[config.mk]
export PLATFORM = ihp-sg13g2
export DESIGN_NAME = uart_tx_buf
export DESIGN_NICKNAME = d
export VERILOG_FILES = /design/src/rtl/uart_tx_buf.sv
export SDC_FILE = /design/constraint.sdc
export NUM_CORES = 1
export LEC_CHECK = 0
export BUFFER_PORTS_ARGS = -buffer_cell sg13g2_buf_2
export CAP_MARGIN = 20
export CORE_MARGIN = 35
export CORE_UTILIZATION = 45
export CTS_CLUSTER_SIZE = 8
export DETAILED_ROUTE_END_ITERATION = 6
export GPL_ROUTABILITY_DRIVEN = 0
export PLACE_DENSITY = 0.65
export SLEW_MARGIN = 5
export SYNTH_ARGS = -nofsm -noshare
export SYNTH_HDL_FRONTEND = slang
export SYNTH_SLANG_ARGS = --single-unit
[constraint.sdc]
create_clock -name clk -period 1.3 [get_ports clk]
set_clock_uncertainty 0.1 [all_clocks]
set_input_delay 0.195 -clock clk [delete_from_list [all_inputs] [get_ports clk]]
set_output_delay 0.195 -clock clk [all_outputs]
set_load 0.05 [all_outputs]
[src/rtl/uart_tx_buf.sv]
// Purpose : buffered 8N1 UART transmitter, a byte FIFO feeding a baud-timed
//           serializer; frames go out LSB first and back-to-back while data is queued.
// Latency : a byte accepted into an empty idle buffer starts its start bit one
//           cycle later; each frame lasts 10*DIV cycles.
// Backpressure: tx_ready drops while the FIFO holds FIFO_DEPTH bytes; the producer
//           holds tx_data/tx_valid until accepted. A pop at full does not free a
//           slot for a push in that same cycle.
// Ports:
//   clk, rst_n      clock, synchronous active-low reset
//   tx_data/valid   byte in, valid/ready handshake with tx_ready
//   fifo_level      bytes queued, excluding the byte being shifted
//   tx_busy         frame in progress or bytes queued
//   uart_txd        registered serial line, idle high
module uart_tx_buf #(
  parameter int BAUD_RATE  = 115200,
  parameter int CLK_FREQ   = 50,
  parameter int FIFO_DEPTH = 16
) (
  input  logic                          clk,
  input  logic                          rst_n,
  input  logic [7:0]                    tx_data,
  input  logic                          tx_valid,
  output logic                          tx_ready,
  output logic [$clog2(FIFO_DEPTH):0]   fifo_level,
  output logic                          tx_busy,
  output logic                          uart_txd
);

  localparam int DIV = (CLK_FREQ * 1_000_000) / BAUD_RATE;
  localparam int AW  = $clog2(FIFO_DEPTH);
  localparam int CW  = (DIV > 1) ? $clog2(DIV) : 1;

  localparam logic [CW-1:0] CNT_LAST = CW'(DIV - 1);
  localparam logic [AW:0]   LVL_FULL = (AW+1)'(FIFO_DEPTH);

  typedef enum logic [1:0] {
    S_IDLE,
    S_START,
    S_DATA,
    S_STOP
  } state_t;

  logic [7:0]    mem_q [FIFO_DEPTH];
  logic [AW-1:0] wr_ptr_q, wr_ptr_d;
  logic [AW-1:0] rd_ptr_q, rd_ptr_d;
  logic [AW:0]   level_q, level_d;

  state_t        state_q;
  logic [CW-1:0] baud_cnt_q;
  logic [2:0]    bit_idx_q;
  logic [7:0]    shift_q;
  logic          txd_q;

  logic push;
  logic pop;
  logic bit_end;

  assign bit_end    = (baud_cnt_q == CNT_LAST);
  assign tx_ready   = (level_q != LVL_FULL);
  assign fifo_level = level_q;
  assign tx_busy    = (state_q != S_IDLE) || (level_q != '0);
  assign uart_txd   = txd_q;

  // The serializer takes the head byte either from idle or at the last cycle of
  // a stop bit, which is what lets frames run back-to-back with no idle gap.
  always_comb begin
    push     = tx_valid && tx_ready;
    pop      = (level_q != '0) &&
               ((state_q == S_IDLE) || ((state_q == S_STOP) && bit_end));
    wr_ptr_d = push ? wr_ptr_q + AW'(1) : wr_ptr_q;
    rd_ptr_d = pop  ? rd_ptr_q + AW'(1) : rd_ptr_q;
    level_d  = level_q;
    if (push && !pop) begin
      level_d = level_q + (AW+1)'(1);
    end else if (pop && !push) begin
      level_d = level_q - (AW+1)'(1);
    end
  end

  // Storage carries no reset; the pointers and level define what is valid.
  always_ff @(posedge clk) begin
    if (rst_n && push) begin
      mem_q[wr_ptr_q] <= tx_data;
    end
  end

  always_ff @(posedge clk) begin
    if (!rst_n) begin
      wr_ptr_q <= '0;
      rd_ptr_q <= '0;
      level_q  <= '0;
    end else begin
      wr_ptr_q <= wr_ptr_d;
      rd_ptr_q <= rd_ptr_d;
      level_q  <= level_d;
    end
  end

  always_ff @(posedge clk) begin
    if (!rst_n) begin
      state_q    <= S_IDLE;
      baud_cnt_q <= '0;
      bit_idx_q  <= '0;
      shift_q    <= '0;
      txd_q      <= 1'b1;
    end else begin
      case (state_q)
        S_IDLE: begin
          txd_q <= 1'b1;
          if (pop) begin
            shift_q    <= mem_q[rd_ptr_q];
            baud_cnt_q <= '0;
            txd_q      <= 1'b0;
            state_q    <= S_START;
          end
        end

        S_START: begin
          if (bit_end) begin
            baud_cnt_q <= '0;
            bit_idx_q  <= '0;
            txd_q      <= shift_q[0];
            state_q    <= S_DATA;
          end else begin
            baud_cnt_q <= baud_cnt_q + CW'(1);
          end
        end

        S_DATA: begin
          if (bit_end) begin
            baud_cnt_q <= '0;
            if (bit_idx_q == 3'd7) begin
              txd_q   <= 1'b1;
              state_q <= S_STOP;
            end else begin
              // shift_q[1] becomes the new LSB, so drive it straight away.
              shift_q   <= shift_q >> 1;
              txd_q     <= shift_q[1];
              bit_idx_q <= bit_idx_q + 3'd1;
            end
          end else begin
            baud_cnt_q <= baud_cnt_q + CW'(1);
          end
        end

        S_STOP: begin
          if (bit_end) begin
            baud_cnt_q <= '0;
            if (pop) begin
              shift_q <= mem_q[rd_ptr_q];
              txd_q   <= 1'b0;
              state_q <= S_START;
            end else begin
              state_q <= S_IDLE;
            end
          end else begin
            baud_cnt_q <= baud_cnt_q + CW'(1);
          end
        end

        default: begin
          state_q <= S_IDLE;
          txd_q   <= 1'b1;
        end
      endcase
    end
  end

endmodule

### Word level (Yosys, flattened, before mapping)

Memory sizes are Yosys's and may differ from the RTL's. A register that Yosys moved wholly into a read port is not among the register bits.
Cells that the tools add are included.

| word-level totals | value |
|---|---|
| logic and storage cells | 81 |
| input port bits | 11 |
| memories kept | 1 |
| bits in writable memories | 128 |
| flip-flop bits (word level) | 36 |

Memories:

| name | words | bits a word | rd ports | clocked after memory_dff | wr ports | line | text |
|---|---|---|---|---|---|---|---|
| mem_q | 16 | 8 | 1 | 1 | 1 | 43 | `logic [7:0] mem_q [FIFO_DEPTH];` |

| operators by class | value |
|---|---|
| reductions and logical operators | 21 |
| mux-type cells | 32 |
| equal/unequal tests | 13 |
| add/subtract/negate cells | 6 |

Operator list:

| cell | count |
|---|---|
| 2-to-1 mux 8 bit | 4 |
| case mux 8 bit (3 select lines) | 1 |
| 2-to-1 mux 9 bit | 2 |
| case mux 9 bit (2 select lines) | 1 |
| != test 2 bit (second input constant) | 7 |
| AND reduction 4 bit | 3 |
| 2-to-1 mux 2 bit | 5 |
| 2-to-1 mux 5 bit | 2 |
| adder 9 x 1 -> 9 bit (second input constant) | 1 |
| equality test 9 bit (second input constant) | 1 |
| 2-to-1 mux 1 bit | 9 |
| 2-to-1 mux 3 bit | 3 |
| adder 4 x 1 -> 4 bit (second input constant) | 2 |
| 2-to-1 mux 4 bit | 2 |
| case mux 2 bit (4 select lines) | 1 |
| logical AND 1 bit | 6 |
| case mux 3 bit (2 select lines) | 1 |
| nonzero test 2 bit | 3 |
| adder 5 x 1 -> 5 bit (second input constant) | 1 |
| != test 5 bit (second input constant) | 1 |
| AND reduction 5 bit | 1 |
| nonzero test 5 bit | 1 |
| subtractor 5 x 1 -> 5 bit (second input constant) | 1 |
| equality test 2 bit (second input constant) | 2 |
| 9 further kinds | 11 |

### Logic depth before layout (Yosys ltp)

Gate-level depths: netlist of the first run.

| depth | value |
|---|---|
| depth after elaboration | 7 |
| depth in mapped cells | 8 |
| gate-level depth less buffers | 5 |

### Worst setup path after synthesis of the first run

No wires, ideal clock.

| timing | value |
|---|---|
| path type | reg-to-reg |
| start point | reg level_q[0], in the netlist fifo_level[0] |
| end point | mem mem_q[5][0] |
| path slack | -0.236 ns |
| clock period less this slack | 1.536 ns |
| path buffers | 2 |
| arrival time | 1.314 ns |
| required time | 1.078 ns |
| library setup time | 0.122 ns |
| cell stages (with the launch flop) | 8 |
| path through | dfrbpq_1 -> buf_4 -> or4_1 -> o21ai_1 -> nor3_1 -> nor2b_1 -> buf_4 -> mux2_1 |

| on the way | value |
|---|---|
| word-level cells in the longest chain between the ends | 5 |

Ends and longest elaborated chain:

| element | line | text |
|---|---|---|
| start, declared | 46 | `logic [AW:0] level_q, level_d;` |
| start signal, assigned | 95 | `level_q <= level_d;` |
| != test 5 bit | 59 | `assign tx_ready = (level_q != LVL_FULL);` |
| logical AND 1 bit | 67 | `push = tx_valid && tx_ready;` |
| logical AND 1 bit | 82 | `if (rst_n && push) begin` |
| 2-to-1 mux 1 bit | 82 |  |
| 2-to-1 mux 1 bit (implied by the code) | 83 | `mem_q[wr_ptr_q] <= tx_data;` |
| end, declared | 43 |  |

No other way between the ends.

### Worst setup path after layout of the first run

| timing | value |
|---|---|
| start point | reg level_q[0], in the netlist fifo_level[0] |
| end point | out tx_busy |

| on the way | value |
|---|---|
| word-level cells in the longest chain between the ends | 2 |

Ends and longest elaborated chain:

| element | line | text |
|---|---|---|
| nonzero test 5 bit | 61 | `assign tx_busy = (state_q != S_IDLE) \|\| (level_q != '0);` |
| logical OR 1 bit | 61 |  |
| end, declared | 25 | `output logic tx_busy,` |

No other way between the ends.

==> flow_summary_export.csv, run 1 <==
group,metric,value,unit
setup_path,rr_worst_depth,10,
yosys,ys_ff_latch,168,
route,metal2Wirelength,14700,um
yosys,synth_area_leaders,"dfrbpq_1 (54%), mux2_1 (19%), mux4_1 (7.0%), buf_1 (1.5%), a21oi_1 (1.3%)",
timing,finalMaxSlewViolations,0,
clock_network,clock_sinks,168,
cells_and_area,drive_gt1_share,17.4,%
route,drtIter0Drc,261,
clock_network,cts_tree,"built",
pwr,vdd_drop_max,11.6,mV
place,io_buffers,18,
setup_path,cp_data_required_time,1.00,ns
timing,max_slew_margin,88.1,%
floorplanning,rows,47,
setup_path,cp_slowest_cell,"nor4_2",
yosys,yosysTopAreaCellShare,54.3,%
timing,rsz0062_at_grt,"yes",
setup_path,r2r_setup_slack,-0.21,ns
status,failed_checks,"fanout limit, setup timing",
timing,hold_slack,0.0586,ns
clock_network,clk_latency,0.38,ns
route,ant_nets,0,
floorplanning,die_width,254,um
grt,grt_pass1_wl,43000,um
job,cap_violations,0,
clock_network,path_clk_slew,0.03,ns
setup_path,crit_path_start_kind,"flip-flop",
setup_path,rr_startpoint,"fifo_level[0]",
route,drtPass1Iterations,4,
timing,finalWorstSetupSlack,-0.235,ns
grt,antenna_found_initial,0,
route,vias_per_cell,5.74,
cells_and_area,register_area,8240,um^2
setup_path,critPathCaptureType,"output pin",
timing,final-hold-violation-count,0,
setup_path,crit_cells,6,
grt,grt_max_degree,17,
yosys,syn_area,15200,um^2
setup_path,slowest_delay,0.20,ns
floorplanning,boundaryPins,19,
grt,grt.total_usage,5.72,%
yosys,avgSynthCellArea,23.0,um^2
setup_path,critPathMostFrequentCell,"buf_2",
setup_path,rr_endpoint,"mem_q[15][5]",
pwr,total_power,17.1,mW
setup_path,crit_type,"reg -> out",
clock_network,cts_max_level,5,
setup_path,cp_cell_sequence,"buf_2 > nor4_2 > buf_2 > nand3_1 > buf_4 > buf_8",
cells_and_area,multi_input_comb_area,6230,um^2
grt,first_global_vias,6151,
setup_path,crit_fanout,2,
yosys,synth_area_leader_cell,"dfrbpq_1",
floorplanning,fp.dieArea,64300,um^2
pwr,p_per_area,878,nW/um^2
setup_path,crit_end,"tx_busy",
floorplanning,fp.dieH,254,um
route,wl_per_cell,27.9,um
setup_path,cp.arrival,1.24,ns
setup_path,critPathTopFamily,"buffers and inverters",
timing,fmax,652,MHz
timing,tightest_slew,0.299,ns
yosys,ys_warn_count,1,
status,status,"complete, but fails checks",
timing,finalCritPeriodShare,118,%
yosys,seq_area_frac_synth,54.3,%
setup_path,path_buf_inv,4,
cells_and_area,final_util,59.8,%
route,vias,5695,
yosys,syn_inst,660,
floorplanning,coreArea,32600,um^2
route,drt_wl_total,27600,um
floorplanning,nWellTaps,0,
floorplanning,start_util,46.5,%
cells_and_area,nets,994,
setup_path,cp-startpoint,"fifo_level[0]",
place,dp_hpwl,20300,um
timing,drv_fanout,1,
timing,setup_violations,163,
clock_network,cts_buffer_depth,3,
route,metal4_length,730,um
clock_network,cts_inserted_buffers,49,
hold_path,hold_class,"in -> reg",
pwr,total_leakage_power,969,nW
clock_network,clockRootBuffer,"buf_8",
grt,gr-total-overflow,0,
route,drc,0,
cells_and_area,diodes,0,
yosys,synth_cell_types,34,
route,wl_metal3,12200,um
cells_and_area,areaGrowthSynthToFinish,28.5,%
timing,fin_crit,1.53,ns
cells_and_area,fillCellCount,1576,
==> cells in the mapped netlist <==
cell type	n
buf_2	18
buf_1	32
and3_1	5
nand4_1	12
dfrbpq_1	168
nand2b_1	12
nor3_1	7
a22oi_1	8
nor2b_1	10
or2_1	4
buf_8	6
or3_1	2
a221oi_1	6
mux2_1	162
nand3b_1	2
and2_1	15
nor4_1	1
tiehi	1
inv_1	15
a21oi_2	2
xnor2_1	9
nand2_1	21
xor2_1	3
buf_4	12
nor2_1	27
and4_1	1
or4_1	1
o21ai_1	22
mux4_1	28
nand3_1	20
nand2_2	1
a21o_1	3
a21oi_1	22
nor4_2	2
==> logic make-up (layout without fill, tap and decap cells) <==
group	Yosys count	count (layout)	synth area share, %
DFF	168	168	54.3
and+or+nand+nor	143	143	8.61
AOI/OAI and AO/OA	63	63	4.22
buffers and inverters	83	248	5.23
other	1	168	0.0479
xor gates and xnor gates	12	12	1.15
muxes	190	190	26.4
==> routing by layer <==
layer	up-vias	share of wire (%)	track usage, %
Metal2	2571	53	13.9
Metal3	110	44	9.36
Metal1	3010	-	-
Metal4	4	2.6	0
Metal5	-	0.054	0
==> worst min-delay path by stage <==
stage,slack (ns),depth (start not counted),from,to
final,0.06,4,rst_n,wr_ptr_q[3]
after global routing,0.02,4,rst_n,wr_ptr_q[3]
after CTS,0.05,4,rst_n,wr_ptr_q[3]
after detailed placement,0.19,2,shift_q[6],shift_q[6]
after global placement,0.18,2,shift_q[6],shift_q[6]
after floorplan,0.17,2,shift_q[6],shift_q[6]
==> report_power, final <==
| group | total, mW | internal (mW) | switching (mW) |
|---|---|---|---|
| Sequential | 8.05 | 7.81 | 0.239 |
| Combinational | 3.64 | 2.01 | 1.63 |
| Clock | 5.41 | 3.69 | 1.72 |
| Total | 17.1 | 13.5 | 3.59 |
==> cell usage in the layout (no fill, tap or decap), drive strengths merged <==
master	synthesis	final
buf	68	219
tiehi	1	168
dfrbpq	168	168
mux2	162	162
mux4	28	28
nor2	27	27
a21oi	24	24
inv	15	23
o21ai	22	22
nand2	22	22
nand3	20	20
and2	15	15
nand4	12	12
nand2b	12	12
nor2b	10	10
xnor2	9	9
a22oi	8	8
nor3	7	7
a221oi	6	6
dlygate4sd3	0	6
and3	5	5
or2	4	4
nor4	3	3
xor2	3	3
a21o	3	3
nand3b	2	2
or3	2	2
or4	1	1
and4	1	1
==> area by class of cell <==
type / instances / area share [%]
repair buffers: 173 / 10.9
tie cells: 168 / 6.26
clock buffers: 52 / 7.84
multi-input cells: 408 / 32.0
clock inverters: 8 / 0.224
inverters: 15 / 0.419
flip-flops and latches: 168 / 42.3
==> metrics by stage <==
step	TNS, ns	cells	setup slack (ns)	area (um^2)
2_1_floorplan	-9.46	827	-0.121	16500
3_3_place_gp	-5.96	903	-0.120	17200
3_5_place_dp	-9.46	903	-0.155	17200
4_1_cts	-5.72	984	-0.195	19200
5_1_grt	-33.78	992	-0.355	19500
6_report	-16.79	992	-0.235	19500
==> tightest hold or removal path, stage by stage <==
cell and delay (ns):
buf_2 0.08, inv_1 0.07, buf_1 0.11, nor2_1 0.04
==> state kept, by name (all words and copies together) (netlist names), named ones only <==
name / flops
wr_ptr_q: 4
fifo_level: 5
baud_cnt_q: 9
mem_q: 128
state_q: 2
bit_idx_q: 3
shift_q: 8
rd_ptr_q: 4
uart_txd: 1
==> timing repair <==
item                                    CTS  global route
endpoints found under the setup margin  157           166
pin swaps                                16            10
resized for setup                        35            31
cloned                                    0             0
setup buffers                            15            11
endpoints found under the hold margin    11             0
hold buffers                              6             0
Note: power is estimated with default switching activity, not from simulation.
==> run 2, diff against run 1 <==
Settings changed: ABC_AREA from default to 1.
==> run 2 against run 1 <==
  * The run still ends with fanout limit, setup timing unresolved
  * First-iteration DRC count up 64%
  * Synthesized cell count up 43%
  * Count of clock-buffer cells in the layout down 2
  * Final area up 6.9%
  * Critical path type unchanged
==> flow_summary_export.csv, run 2 <==
group,metric,value,unit
floorplanning,die_width,252,um
yosys,yosysTopAreaCellShare,54.9,%
route,vias,7659,
hold_path,hold_class,"in -> reg",
timing,drv_fanout,1,
yosys,synth_area_leaders,"dfrbpq_1 (55%), o21ai_1 (11%), nand2_1 (8.6%), a21oi_1 (5.2%), nand3_1 (2.8%)",
floorplanning,start_util,46.2,%
grt,antenna_found_initial,0,
timing,rsz0062_at_grt,"yes",
yosys,ys_ff_latch,168,
status,failed_checks,"fanout limit, setup timing",
cells_and_area,nets,1386,
floorplanning,fp.dieArea,63700,um^2
clock_network,cts_tree,"built",
setup_path,crit_type,"reg -> out",
yosys,syn_area,15000,um^2
clock_network,path_clk_slew,0.03,ns
job,cap_violations,0,
pwr,p_per_area,877,nW/um^2
setup_path,crit_fanout,2,
cells_and_area,mostFrequentLayoutCell,"o21ai_1",
pwr,vdd_drop_max,31.4,mV
grt,gr-total-overflow,0,
setup_path,critPathCaptureType,"output pin",
timing,max_slew_margin,88.5,%
route,vias_per_cell,5.54,
clock_network,cts_max_level,5,
place,placed_cells,1276,
timing,setup_violations,162,
timing,hold_slack,0.0181,ns
timing,finalMaxSlewViolations,0,
floorplanning,boundaryPins,19,
route,drt_wl_total,32200,um
cells_and_area,most-common-layout-cells,"o21ai_1 (182), tiehi (168), dfrbpq_1 (158)",
yosys,synth_area_leader_cell,"dfrbpq_1",
cells_and_area,largest_register_ff_count,128,
yosys,ys.flop_type,"dfrbpq_1",
route,drtPass1Iterations,4,
cells_and_area,final_util,64.2,%
clock_network,clk_latency,0.37,ns
floorplanning,rows,47,
place,dp_hpwl,23400,um
cells_and_area,reg_top3,"mem_q (128), baud_cnt_q (9), shift_q (8)",
route,wl_per_cell,23.3,um
floorplanning,fp.dieH,252,um
floorplanning,coreArea,32400,um^2
route,drtIter0Drc,428,
setup_path,cp.arrival,1.28,ns
yosys,synthMostInstantiatedCell,"o21ai_1",
floorplanning,nWellTaps,0,
pwr,total_leakage_power,874,nW
yosys,seq_area_frac_synth,54.9,%
clock_network,cts_buffer_depth,3,
cells_and_area,top_register,"mem_q",
grt,grt.total_usage,6.58,%
yosys,avgSynthCellArea,15.9,um^2
yosys,ys_warn_count,1,
status,status,"complete, but fails checks",
cells_and_area,instances_no_fill,1382,
cells_and_area,diodes,0,
timing,finalCritPeriodShare,121,%
cells_and_area,areaGrowthSynthToFinish,38.9,%
timing,final-hold-violation-count,0,
place,io_buffers,18,
route,drc,0,
clock_network,clock_sinks,168,
yosys,yosys-top-cells-count,"o21ai_1 (182), nand2_1 (178), dfrbpq_1 (168)",
timing,fmax,634,MHz
yosys,synth_cell_types,29,
timing,tightest_slew,0.288,ns
timing,fin_crit,1.58,ns
grt,first_global_vias,7737,
grt,grt_max_degree,17,
route,ant_nets,0,
clock_network,cts_inserted_buffers,49,
yosys,syn_inst,941,
cells_and_area,drive_gt1_share,23.5,%
clock_network,clockRootBuffer,"buf_8",
setup_path,cp_data_required_time,1.00,ns
timing,finalWorstSetupSlack,-0.278,ns
grt,grt_pass1_wl,50400,um
setup_path,crit_path_start_kind,"flip-flop",
run 2: repair_timing:
item	CTS	global route
setup buffers	39	15
hold buffers	1	0
pin swaps	26	34
resized for setup	87	64
setup endpoints to repair	149	166
hold endpoints to repair	3	0
run 2: stage by stage:
step | total power, mW | setup WS (ns) | setup TNS, ns | instance area, um^2
global placement | 11.8 | -0.189 | -6.07 | 18000
detailed placement | 11.8 | -0.480 | -11.11 | 18000
floorplan | 10.6 | -0.527 | -57.93 | 16500
CTS | 17.8 | -0.240 | -16.23 | 20300
finish | 18.2 | -0.278 | -24.37 | 20800
global route | 19.0 | -0.377 | -40.97 | 20800
run 2: final timing paths:
check / slack (ns) / from / to / cells after the start
max: -0.28 / fifo_level[3] / tx_ready / 8
min reg2reg: 0.18 / rd_ptr_q[3] / rd_ptr_q[3] / 1
max reg2reg: -0.27 / fifo_level[3] / fifo_level[3] / 15
min: 0.02 / rst_n / uart_txd / 3
run 2: cell type report:
type / count / area, um^2
clock buffer: 50 / 1510
tie: 168 / 1220
inverter: 80 / 503
fill: 1622 / 11600
timing repair buffer: 271 / 3240
multi-input combinational: 637 / 6040
clock inverter: 8 / 43.5
sequential: 168 / 8250
run 2: cells by family (layout without fill, tap and decap cells):
logic type	Yosys count	in the layout	share of synthesized area, %
simple gates	320	320	17.7
compound gates	312	312	20.0
flops	168	168	54.9
buf+inv	135	409	6.81
xor+xnor	5	5	0.485
other cells	1	168	0.0485
run 2: power by group:
part	internal (mW)	total (mW)	switching (mW)
logic	2.09	4.43	2.33
clock network	3.68	5.39	1.72
registers	8.10	8.42	0.314
total	13.9	18.2	4.36
run 2: metal layers:
| layer | part of all wire [%] | track usage [%] | vias to the layer above | wire [um] |
|---|---|---|---|---|
| Metal3 | 43 | 10.4 | 164 | 13700 |
| Metal5 | 0.056 | 0 | - | 18 |
| Metal2 | 54 | 16.5 | 3481 | 17500 |
| Metal4 | 2.8 | 0.0198 | 2 | 908 |
| Metal1 | - | - | 4012 | - |
run 2: worst max-delay path, cell delays in order, from the launching register on:
cell and delay, ns:
dfrbpq_2 0.19, nor2_2 0.08, buf_1 0.09, nand4_1 0.13
buf_1 0.11, buf_1 0.07, buf_1 0.07, buf_2 0.09
buf_8 0.09
==> run 3, diff against run 2 <==
Settings changed: CORE_UTILIZATION 45 to 30, PLACE_DENSITY 0.65 to default, RECOVER_POWER from default to 50.
==> run 3 against run 2 <==
  * Final cell count down 1.8%
  * Global-route usage down 1.8 points
  * First-iteration DRC count down 35%
  * Sequential power about the same
  * Critical path type is now reg -> reg
  * Routed wire length down 0.91%
  * Flip-flop and latch count unchanged
  * Via count down 2.1%
  * Clock power about the same
  * Core utilization down 22 points
  * Non-clock buffer count down 25
  * Critical path depth up 7
  * Highest routed layer unchanged
  * Setup slack better by 0.030 ns
  * The flow still finishes with violations (fanout limit, setup timing)
==> flow_summary_export.csv, run 3 (synthesis gave the netlist of run 2 again) <==
group,metric,value,unit
status,status,"complete, but fails checks",
status,failed_checks,"fanout limit, setup timing",
setup_path,cp_data_required_time,1.45,ns
place,io_buffers,18,
setup_path,crit_type,"reg -> reg",
pwr,total_power,17.8,mW
timing,fin_crit,1.55,ns
setup_path,slowest_delay,0.19,ns
timing,drv_fanout,1,
setup_path,path_buf_inv,6,
pwr,switching_share,23.7,%
cells_and_area,final_area,20500,um^2
timing,tightest_slew,0.353,ns
timing,setup_violations,156,
floorplanning,start_util,30.6,%
clock_network,path_clk_slew,0.03,ns
route,vias,7500,
cells_and_area,mostFrequentLayoutCell,"o21ai_1",
job,cap_violations,0,
timing,finalCritPeriodShare,119,%
clock_network,clk_latency,0.38,ns
pwr,total_leakage_power,1910,nW
timing,final-hold-violation-count,0,
setup_path,rr_worst_depth,15,
timing,max_slew_margin,85.9,%
pwr,switchingPower,4.21,mW
grt,antenna_found_initial,0,
grt,grt_pass1_wl,48500,um
pwr,internal_power,13.5,mW
hold_path,hold_class,"in -> reg",
route,wl_per_cell,23.5,um
cells_and_area,drive_gt1_share,23.3,%
clock_network,cts_inserted_buffers,49,
setup_path,r2r_setup_slack,-0.25,ns
setup_path,cp.arrival,1.70,ns
route,vias_per_cell,5.53,
pwr,pwr-share-clk,30.5,%
grt,grt_max_degree,17,
setup_path,crit_fanout,5,
floorplanning,fp.dieH,293,um
timing,fmax,646,MHz
cells_and_area,fillCellCount,2957,
place,dp_hpwl,23300,um
clock_network,clockRootBuffer,"buf_8",
timing,finalMaxSlewViolations,0,
pwr,vdd_drop_max,10.8,mV
floorplanning,rows,58,
route,ant_nets,0,
route,drt_wl_total,31900,um
pwr,p_per_area,864,nW/um^2
timing,finalWorstSetupSlack,-0.248,ns
setup_path,crit_path_start_kind,"flip-flop",
setup_path,critPathCaptureType,"flip-flop",
hold_path,hold_end,"mem_q[12][4]",
cells_and_area,reg_top3,"mem_q (128), baud_cnt_q (9), shift_q (8)",
cells_and_area,top_register,"mem_q",
clock_network,cts_tree,"built",
floorplanning,coreArea,48900,um^2
floorplanning,boundaryPins,19,
setup_path,critPathTopFamily,"simple AND/OR/NAND/NOR gates",
clock_network,clock_sinks,168,
floorplanning,fp.dieArea,86100,um^2
pwr,seqPwrFrac,47.5,%
setup_path,cp_slowest_cell,"dfrbpq_2",
cells_and_area,largest_register_ff_count,128,
grt,gr-total-overflow,0,
cells_and_area,areaGrowthSynthToFinish,37.2,%
setup_path,critPathMostFrequentCell,"nand2_2",
timing,rsz0062_at_grt,"yes",
route,drtIter0Drc,277,
setup_path,cp_cell_sequence,"inv_4 > nand2_2 > nor2_2 > nand3_1 > nand2_2 > nand2_2 > buf_1 > buf_8 > nor2b_2 > nand2_2 > inv_4 > buf_8 > nor2_2 > nor3_2 > buf_2",
pwr,combPwrFrac,22.0,%
floorplanning,nWellTaps,0,
route,drc,0,
grt,grt.total_usage,4.79,%
hold_path,hold_start,"tx_data[4]",
cells_and_area,nets,1361,
route,drtPass1Iterations,4,
setup_path,rr_startpoint,"baud_cnt_q[1]",
grt,first_global_vias,7469,
hold_path,whs_path_depth,3,
cells_and_area,most-common-layout-cells,"o21ai_1 (182), tiehi (168), dfrbpq_1 (157)",
floorplanning,die_width,293,um
cells_and_area,diodes,0,
clock_network,cts_max_level,5,
place,place_ws,-0.352,ns
clock_network,cts_buffer_depth,3,
place,place_area,17900,um^2
## run 3: cell count changes in the layout (fill, tap and decap cells not counted), moves of 6 or more
cell,delta
nand2_2,+8
a21oi_2,-6
a21oi_1,+6
nand2_1,-8
buf_8,-6
buf_1,-17
## run 3: power by group through the flow
stage	combinational [mW]	clock (mW)	sequential, mW
after floorplan	2.07	0	8.49
after CTS	3.73	5.47	8.41
after global placement	3.30	0	8.45
after detailed placement	3.37	0	8.46
final	3.91	5.42	8.43
after global routing	4.28	5.70	8.48
## run 3: tightest hold or removal path: cells and delay by family
family          cells  cell delay (ns)
buf+inv             2             0.19
compound gates      1             0.09
## run 3: per-stage QoR
step           hold slack (ns)  utilization (%)  TNS (ns)  std cells
3_5_place_dp             0.180             36.6    -12.64       1260
2_1_floorplan            0.156                -    -57.93       1108
5_1_grt               0.000146             42.0    -28.48       1357
4_1_cts                0.00896             41.2     -6.52       1347
3_3_place_gp             0.172             36.6     -9.73       1260
6_report                0.0284             42.0    -15.54       1357
## run 3: cell type report
type / count / area (um^2) / share of cell area (%)
flip-flops and latches: 168 / 8250 / 40.2
clock inverters: 8 / 43.5 / 0.212
tie cells: 168 / 1220 / 5.93
multi-input cells: 637 / 6020 / 29.3
inverters: 80 / 504 / 2.45
repair buffers: 246 / 3000 / 14.6
clock buffers: 50 / 1510 / 7.36
## run 3: timing repair
| item | CTS | global route |
|---|---|---|
| endpoints found under the setup margin | 152 | 168 |
| gates resized for setup | 75 | 60 |
| endpoints found under the hold margin | 3 | 0 |
| pin swaps | 20 | 18 |
| setup buffers | 30 | 18 |
| hold buffers | 3 | 0 |
## run 3: how the worst max path moves through the flow
stage,from,cells after the start,endpoint
floorplan,fifo_level[3],14,mem_q[7][7]
global placement,baud_cnt_q[7],12,flip-flop
detailed placement,baud_cnt_q[7],12,flip-flop
CTS,fifo_level[1],7,tx_busy
global route,baud_cnt_q[1],14,fifo_level[4]
finish,baud_cnt_q[1],15,flip-flop
## run 3: layer usage
layer / share of wire, % / wire length (um) / vias up / GRT usage [%]
Metal1: - / - / 3954 / -
Metal2: 55 / 17700 / 3416 / 12.0
Metal3: 42 / 13400 / 126 / 7.51
Metal4: 2.5 / 791 / 4 / 0.114
Metal5: 0.044 / 14 / - / 0
